==> config.mk <==
export PLATFORM = asap7
export DESIGN_NAME = sdpram_bist_master
export DESIGN_NICKNAME = d
export VERILOG_FILES = /design/src/rtl/sdpram_bist_master.sv
export SDC_FILE = /design/constraint.sdc
export NUM_CORES = 1
export LEC_CHECK = 0
export ABC_AREA = 0
export BUFFER_PORTS_ARGS = -buffer_cell BUFx4_ASAP7_75t_R
export CAP_MARGIN = 25
export CORE_ASPECT_RATIO = 1.4
export CORE_UTILIZATION = 35
export CORNER = BC
export CTS_CLUSTER_DIAMETER = 10
export CTS_CLUSTER_SIZE = 24
export DETAILED_ROUTE_END_ITERATION = 12
export HOLD_SLACK_MARGIN = 8.0
export MAX_ROUTING_LAYER = M5
export REMOVE_ABC_BUFFERS = 1
export SYNTH_ARGS = -nofsm -noshare
export SYNTH_HDL_FRONTEND = slang
export SYNTH_SLANG_ARGS = --single-unit
==> constraint.sdc <==
# times in ps, capacitances in fF
create_clock -name clk -period 360 [get_ports clk]
set_clock_uncertainty 20 [all_clocks]
set_input_delay 18 -clock clk [delete_from_list [all_inputs] [get_ports clk]]
set_output_delay 18 -clock clk [all_outputs]
set_load 2 [all_outputs]
==> src/rtl/sdpram_bist_master.sv <==
// Built-in self-test initiator for a simple dual-port RAM: fills every word with a
// selectable pattern, reads it all back and reports mismatches.
module sdpram_bist_master #(
    parameter int unsigned DATA_WIDTH = 32,
    parameter int unsigned MEM_DEPTH  = 16,
    parameter int unsigned ADDR_WIDTH = $clog2(MEM_DEPTH),
    parameter int unsigned RD_LATENCY = 3
) (
    input  logic                  clk,
    input  logic                  rst,
    input  logic                  start_i,
    input  logic [1:0]            pattern_i,
    input  logic [DATA_WIDTH-1:0] seed_i,
    output logic                  busy_o,
    output logic                  done_o,
    output logic                  pass_o,
    output logic [ADDR_WIDTH:0]   err_count_o,
    output logic [ADDR_WIDTH-1:0] first_err_addr_o,
    output logic                  wena_o,
    output logic [ADDR_WIDTH-1:0] addra_o,
    output logic [DATA_WIDTH-1:0] dina_o,
    output logic                  renb_o,
    output logic [ADDR_WIDTH-1:0] addrb_o,
    input  logic [DATA_WIDTH-1:0] doutb_i
);

    localparam logic [ADDR_WIDTH-1:0] LastAddr = ADDR_WIDTH'(MEM_DEPTH - 1);
    localparam int unsigned DrainW = (RD_LATENCY > 1) ? $clog2(RD_LATENCY) : 1;
    localparam logic [DrainW-1:0] LastDrain = DrainW'(RD_LATENCY - 1);

    typedef enum logic [2:0] {StIdle, StWrite, StRead, StDrain, StDone} state_e;

    state_e                  state_q;
    logic [1:0]              pat_q;
    logic [DATA_WIDTH-1:0]   seed_q;
    logic [DrainW-1:0]       drain_cnt_q;
    logic                    busy_q, done_q, pass_q, wena_q, renb_q;
    logic [ADDR_WIDTH:0]     err_count_q, err_count_d;
    logic [ADDR_WIDTH-1:0]   first_err_addr_q, first_err_addr_d;
    logic [ADDR_WIDTH-1:0]   addra_q, addrb_q;
    logic [DATA_WIDTH-1:0]   dina_q;

    // Expected-address pipeline, aligned with the RAM read latency.
    logic                    exp_vld_q  [RD_LATENCY];
    logic [ADDR_WIDTH-1:0]   exp_addr_q [RD_LATENCY];

    logic                    head_vld;
    logic [ADDR_WIDTH-1:0]   head_addr;
    logic                    mismatch;

    function automatic logic [DATA_WIDTH-1:0] pat_word(input logic [1:0] p,
                                                       input logic [DATA_WIDTH-1:0] s,
                                                       input logic [ADDR_WIDTH-1:0] a);
        logic [DATA_WIDTH-1:0] ext;
        ext = DATA_WIDTH'(a);
        unique case (p)
            2'd0:    return ext;
            2'd1:    return ~ext;
            2'd2:    return s;
            default: return ext ^ s;
        endcase
    endfunction

    always_comb begin
        head_vld         = exp_vld_q[RD_LATENCY-1];
        head_addr        = exp_addr_q[RD_LATENCY-1];
        mismatch         = head_vld && (doutb_i != pat_word(pat_q, seed_q, head_addr));
        err_count_d      = err_count_q;
        first_err_addr_d = first_err_addr_q;
        if (mismatch) begin
            if (err_count_q != '1) err_count_d = err_count_q + 1'b1;
            if (err_count_q == '0) first_err_addr_d = head_addr;
        end
    end

    always_ff @(posedge clk or posedge rst) begin
        if (rst) begin
            for (int i = 0; i < RD_LATENCY; i++) begin
                exp_vld_q[i]  <= 1'b0;
                exp_addr_q[i] <= '0;
            end
        end else begin
            for (int i = RD_LATENCY - 1; i > 0; i--) begin
                exp_vld_q[i]  <= exp_vld_q[i-1];
                exp_addr_q[i] <= exp_addr_q[i-1];
            end
            exp_vld_q[0]  <= (state_q == StRead);
            exp_addr_q[0] <= addrb_q;
        end
    end

    always_ff @(posedge clk or posedge rst) begin
        if (rst) begin
            state_q          <= StIdle;
            pat_q            <= '0;
            seed_q           <= '0;
            drain_cnt_q      <= '0;
            busy_q           <= 1'b0;
            done_q           <= 1'b0;
            pass_q           <= 1'b0;
            err_count_q      <= '0;
            first_err_addr_q <= '0;
            wena_q           <= 1'b0;
            addra_q          <= '0;
            dina_q           <= '0;
            renb_q           <= 1'b0;
            addrb_q          <= '0;
        end else begin
            err_count_q      <= err_count_d;
            first_err_addr_q <= first_err_addr_d;
            unique case (state_q)
                StIdle, StDone: begin
                    if (start_i) begin
                        pat_q            <= pattern_i;
                        seed_q           <= seed_i;
                        err_count_q      <= '0;
                        first_err_addr_q <= '0;
                        done_q           <= 1'b0;
                        pass_q           <= 1'b0;
                        busy_q           <= 1'b1;
                        wena_q           <= 1'b1;
                        addra_q          <= '0;
                        dina_q           <= pat_word(pattern_i, seed_i, '0);
                        state_q          <= StWrite;
                    end
                end
                StWrite: begin
                    if (addra_q == LastAddr) begin
                        wena_q  <= 1'b0;
                        renb_q  <= 1'b1;
                        addrb_q <= '0;
                        state_q <= StRead;
                    end else begin
                        addra_q <= addra_q + 1'b1;
                        dina_q  <= pat_word(pat_q, seed_q, addra_q + 1'b1);
                    end
                end
                StRead: begin
                    if (addrb_q == LastAddr) begin
                        drain_cnt_q <= '0;
                        state_q     <= StDrain;
                    end else begin
                        addrb_q <= addrb_q + 1'b1;
                    end
                end
                StDrain: begin
                    // The final compare lands on this edge, so pass uses the updated count.
                    if (drain_cnt_q == LastDrain) begin
                        renb_q  <= 1'b0;
                        busy_q  <= 1'b0;
                        done_q  <= 1'b1;
                        pass_q  <= (err_count_d == '0);
                        state_q <= StDone;
                    end else begin
                        drain_cnt_q <= drain_cnt_q + 1'b1;
                    end
                end
                default: state_q <= StIdle;
            endcase
        end
    end

    assign busy_o           = busy_q;
    assign done_o           = done_q;
    assign pass_o           = pass_q;
    assign err_count_o      = err_count_q;
    assign first_err_addr_o = first_err_addr_q;
    assign wena_o           = wena_q;
    assign addra_o          = addra_q;
    assign dina_o           = dina_q;
    assign renb_o           = renb_q;
    assign addrb_o          = addrb_q;

endmodule

== Yosys cells after proc, flatten, opt, wreduce, memory -nomap -nowiden ==
Cells that the tools add are included.
Widths: inputs -> output; s select.

* Flip-flop bits (word level): 108
* Bits of input ports: 69
* Output and inout bits: 54

* Add/subtract/negate cells: 4
* Eq/ne operators: 19
* Muxes and demuxes: 40
* Bitwise logic cells: 4
* Reduce and logical (&&, ||, !) cells: 20

{| class="wikitable"
|+ Operators by type and width
! operator !! number
|-
| $pmux 32 s3 || 2
|-
| $pmux 32 s2 || 2
|-
| $mux 32 || 2
|-
| $not 4->32 || 2
|-
| $xor 4x32->32 || 2
|-
| $mux 4 || 8
|-
| $ne 32x32->1 || 1
|-
| $mux 5 || 4
|-
| $reduce_and 3->1 || 6
|-
| $pmux 4 s2 || 2
|-
| $mux 3 || 4
|-
| $ne 2x2->1 const B || 6
|-
| $pmux 3 s4 || 1
|-
| $logic_not 5->1 || 2
|-
| $pmux 1 s2 || 5
|-
| $reduce_bool 2->1 || 5
|-
| $add 4x1->4 const B || 2
|-
| $eq 4x4->1 const B || 2
|-
| $mux 1 || 7
|-
| $eq 3x2->1 const B || 2
|-
| $add 5x1->5 const B || 1
|-
| $ne 5x5->1 const B || 1
|-
| $eq 2x1->1 const B || 2
|-
| $eq 2x2->1 const B || 2
|-
| 12 further kinds || 14
|}

== Longest topological paths before layout ==
* Depth after elaboration: 8
* Gate-level depth with buffers: 10
* Mapped depth without buffers: 8

== Worst setup path before layout ==
Ideal clock, no wire load.

* Kind: flip-flop to flip-flop
* From: register pat_q[1]
* To: register pass_q, in the netlist pass_o
* Library setup time: 14.7 ps
* Arrival time: 233.1 ps
* Path slack: 92.2 ps
* Cell stages (with the launch flop): 9
* Buffers on the path: 2
* Clock period less this slack: 267.8 ps
* Cells stage by stage: DFFASRHQNx1 BUFx3 BUFx2 OA211x2 NOR3x1 AND5x1 AND3x1 AO211x2 AO31x2

* Word-level cells in the longest chain between the ends: 8
* Elaborated cells on any way between the ends: 10
* Those cells by class: eq/ne (3); mux (4); reduce/logical (3)

{| class="wikitable"
|+ Ends and longest elaborated chain
! what !! line !! text
|-
| from (decl) || 34 || <nowiki>logic [1:0] pat_q;</nowiki>
|-
| from (signal assigned) || 114 || <nowiki>pat_q <= pattern_i;</nowiki>
|-
| $eq 2x2->1 (tied with other cells) || 56 || <nowiki>unique case (p)</nowiki>
|-
| $pmux 32 s3 (*) || 56 ||
|-
| $ne 32x32->1 (*) || 67 || <nowiki>mismatch = head_vld && (doutb_i != pat_word(pat_q, seed_q, head_addr));</nowiki>
|-
| $logic_and 1x1->1 (*) || 67 ||
|-
| $mux 5 (*) || 70 || <nowiki>if (mismatch) begin</nowiki>
|-
| $logic_not 5->1 (*) || 152 || <nowiki>pass_q <= (err_count_d == '0);</nowiki>
|-
| $mux 1 (*) || 148 || <nowiki>if (drain_cnt_q == LastDrain) begin</nowiki>
|-
| $pmux 1 s2 (*) || 111 || <nowiki>unique case (state_q)</nowiki>
|-
| to (signal assigned) || 152 ||
|-
| to (decl) || 37 || <nowiki>logic busy_q, done_q, pass_q, wena_q, renb_q;</nowiki>
|}

Every way passes the cells marked *; elsewhere a longest branch is shown, timed or not. The select of a mux whose other input is x is not followed.
A chain may end at the register's enable or synchronous reset.

== Final worst setup path ==
Ends and elaborated chain as after synthesis.

==> results.sh <==
export IMPL_status="complete, no violations"
export IMPL_cts_buffers=9
export IMPL_final_antenna_net_count=0
export IMPL_place_area_um2=118
export IMPL_power_internal_uw=1910
export IMPL_grt_max_degree=48
export IMPL_maxSlewHeadroom=0.664
export IMPL_cp_top_family="simple AND/OR/NAND/NOR gates"
export IMPL_synth_warning_count=1
export IMPL_instances_no_fill=1220
export IMPL_comb_power_share=0.603
export IMPL_row_count=73
export IMPL_holdWs_ps=9.88
export IMPL_wl_m3_um=1300
export IMPL_pwr_share_seq=0.313
export IMPL_m4_length_um=188
export IMPL_syn_area_um2=98.9
export IMPL_io_pins=123
export IMPL_crit_fanout=29
export IMPL_clkSinkCount=108
export IMPL_clkPwrFrac=0.085
export IMPL_viasPerCell=6.31
export IMPL_crit_arrival_ps=328
export IMPL_cts_tree="built"
export IMPL_async_flop_share=1.00
export IMPL_grt_pass1_vias=7357
export IMPL_dp_hpwl_um=1730
export IMPL_synth_ff_type="DFFASRHQNx1"
export IMPL_die_x_um=16.2
export IMPL_place_congestion=0.603
export IMPL_cts_setup_buffers=0
export IMPL_fin_util=0.472
export IMPL_r2r_cells=9
export IMPL_clockBufferDepth=2
export IMPL_drt_wl_total_um=2410
export IMPL_total_power_uw=3200
export IMPL_setup_viol=0
export IMPL_post_route_cell_area_um2=132
export IMPL_synth_seq_cells=108
export IMPL_wl_m2_um=844
export IMPL_drc=0
export IMPL_cap_violations=0
export IMPL_overflow=0
export IMPL_slowest_delay_ps=49
export IMPL_avgSynthCellArea_um2=0.138
export IMPL_p_leak_uw=0.0695
export IMPL_clkSlewWorstSetupHoldPaths_ps=28
export IMPL_hold_depth=1
export IMPL_n_antenna_cell=0
export IMPL_wire_per_inst_um=1.98
export IMPL_rsz0062_at_grt="false"
export IMPL_seq_area_frac_synth=0.414
export IMPL_switchingPower_uw=1290
export IMPL_dp_cells=1057
export IMPL_cp_required_ps=380
export IMPL_finalHoldViolCount=0
export IMPL_dieArea_um2=355
export IMPL_hold_path_class="register to register"
export IMPL_core_um2=279
export IMPL_ir_drop_uv=5280
export IMPL_clk_latency_ps=55
export IMPL_crit_type="register to register"
export IMPL_htree_levels=3
export IMPL_path_depth=9
export IMPL_cp_buffers_inverters=1
export IMPL_start_util=0.355
export IMPL_drt_initial_drc_count=153
export IMPL_final_nets=1138
export IMPL_period_needed_ps=308
export IMPL_firstDrtPassIters=4
export IMPL_start_kind="register"
export IMPL_endpoint_kind="register"
export IMPL_swShare=0.403
export IMPL_crit_slowest_cell="DFFASRHQNx1"
export IMPL_tightest_slew_ps=108
export IMPL_clockRootBuffer="BUFx4"
export IMPL_fin_crit_sh=0.855
export IMPL_fillCellCount=1533
export IMPL_grt_pass1_wl_um=3770
export IMPL_grtUsageTotal=0.109
export IMPL_drive_gt1_frac=0.419
export IMPL_slew_violations=0
export IMPL_die_h_um=21.9
export IMPL_placement_io_buffers=122
export IMPL_crit_chain="BUFx3 -> AND2x4 -> AO21x1 -> XOR2x1 -> AND4x1 -> AND5x2 -> AO21x2 -> OA211x2 -> AO31x2"
export IMPL_vias=7703
export IMPL_syn2layout_area_growth_pct=33.1
export IMPL_cts_resized=0
export IMPL_fmax_ghz=3.25
export IMPL_synth_distinct_cells=45
export IMPL_power_density_mw_per_mm2=24300
export IMPL_syn_instance_count=716
-- cells in the mapped netlist, types with 10 or more instances --
cell,instances,share of area
XOR2x2,10,0.016
AOI21x1,36,0.042
AND3x1,17,0.015
NOR2x1,15,0.013
INVx1,89,0.039
BUFx2,42,0.031
OA211x2,40,0.047
OA21x2,47,0.049
AO21x1,92,0.081
XNOR2x2,25,0.041
DFFASRHQNx1,108,0.41
OR3x1,30,0.027
NAND2x1,84,0.074
-- final cells by class --
cell class | count | area, µm² | area share
Clock buffer | 9 | 0.919 | 0.00698
Clock inverter | 7 | 2.08 | 0.0158
Inverter | 91 | 4.04 | 0.0307
Multi-Input combinational cell | 469 | 50.0 | 0.380
Sequential cell | 108 | 40.9 | 0.311
Tap cell | 146 | 4.26 | 0.0324
Tie cell | 108 | 4.72 | 0.0359
Timing Repair Buffer | 282 | 24.6 | 0.187
-- sequential cells by signal, indices dropped and copies added (netlist names), 2 cells and up --
register / flops
dina_o: 32
seed_q: 32
exp_addr_q: 8
err_count_o: 5
addra_o: 4
addrb_o: 4
first_err_addr_o: 4
head_addr: 4
state_q: 3
drain_cnt_q: 2
exp_vld_q: 2
pat_q: 2
-- power groups by stage --
stage               clock, µW  combinational (µW)  sequential, µW
floorplan                   0                1400            1020
global placement            0                1810            1020
detailed placement          0                1820            1020
CTS                       275                1940            1000
global route              288                2020            1020
finish                    271                1930            1000
-- per-layer routing --
layer | track usage | part of all wire
M7 | - | 0
M6 | - | 0
M5 | 0.0228 | 0.035
M4 | 0.0221 | 0.078
M3 | 0.185 | 0.54
M2 | 0.175 | 0.35
-- worst paths after layout --
kind | startpoint | end | slack [ps]
max | pat_q[1] | pass_o | 52
min | exp_addr_q[11] | exp_addr_q[7] | 10
max reg2reg | pat_q[1] | pass_o | 52
min reg2reg | exp_addr_q[11] | exp_addr_q[7] | 10
max in group asynchronous | rst | seed_q[12] | 229
min in group asynchronous | rst | seed_q[22] | 20
-- timing repair --
item,CTS,global route
endpoints found under the hold margin,114,2
endpoints found under the setup margin,0,0
hold buffers,145,2
-- worst reg2reg max path: stages, from the launching register on --
cell and delay [ps]:
DFFASRHQNx1 49, BUFx3 32, AND2x4 32, AO21x1 26, XOR2x1 18, AND4x1 22, AND5x2 37, AO21x2 23
OA211x2 22, AO31x2 15
-- placed cells by master, fill, tap and decap left out, drive strengths merged --
master | synthesis | final
TIEHI | 1 | 108
XOR2 | 12 | 12
OAI22 | 1 | 1
INV | 91 | 92
NAND2 | 85 | 85
AOI21 | 36 | 36
OR5 | 5 | 5
OA211 | 40 | 40
AO22 | 1 | 1
AO32 | 2 | 2
NOR2 | 15 | 15
NOR3 | 3 | 3
NAND3 | 2 | 2
OR3 | 30 | 30
AO221 | 4 | 4
AOI22 | 1 | 1
OA31 | 1 | 1
AND3 | 18 | 18
AOI211 | 1 | 1
OA21 | 47 | 47
AND2 | 8 | 8
OR4 | 6 | 6
AO31 | 5 | 5
AO211 | 1 | 1
DFFASRHQN | 108 | 108
XNOR2 | 27 | 27
AO21 | 93 | 93
OR2 | 6 | 6
AND4 | 7 | 7
OAI21 | 5 | 5
AOI221 | 1 | 1
BUF | 47 | 291
CKINVDC | 0 | 6
AND5 | 6 | 6
-- cell families (layout without fill, tap and decap cells) --
logic type                after synthesis  in the layout  synth area share
and+or+nand+nor                       191            191             0.183
other                                   1            108          0.000442
AOI/OAI and AO/OA                     239            239             0.259
buffers and inverters                 138            389            0.0796
xor gates and xnor gates               39             39            0.0639
DFF                                   108            108             0.414
-- per-stage QoR --
stage,setup TNS [ps],worst slack [ps]
after floorplan,-1.78,-1.78
after global placement,0,56.4
after detailed placement,0,54.3
after CTS,0,49.5
after global routing,0,46.5
final,0,52.3
Power figures use the tool's default switching activity.
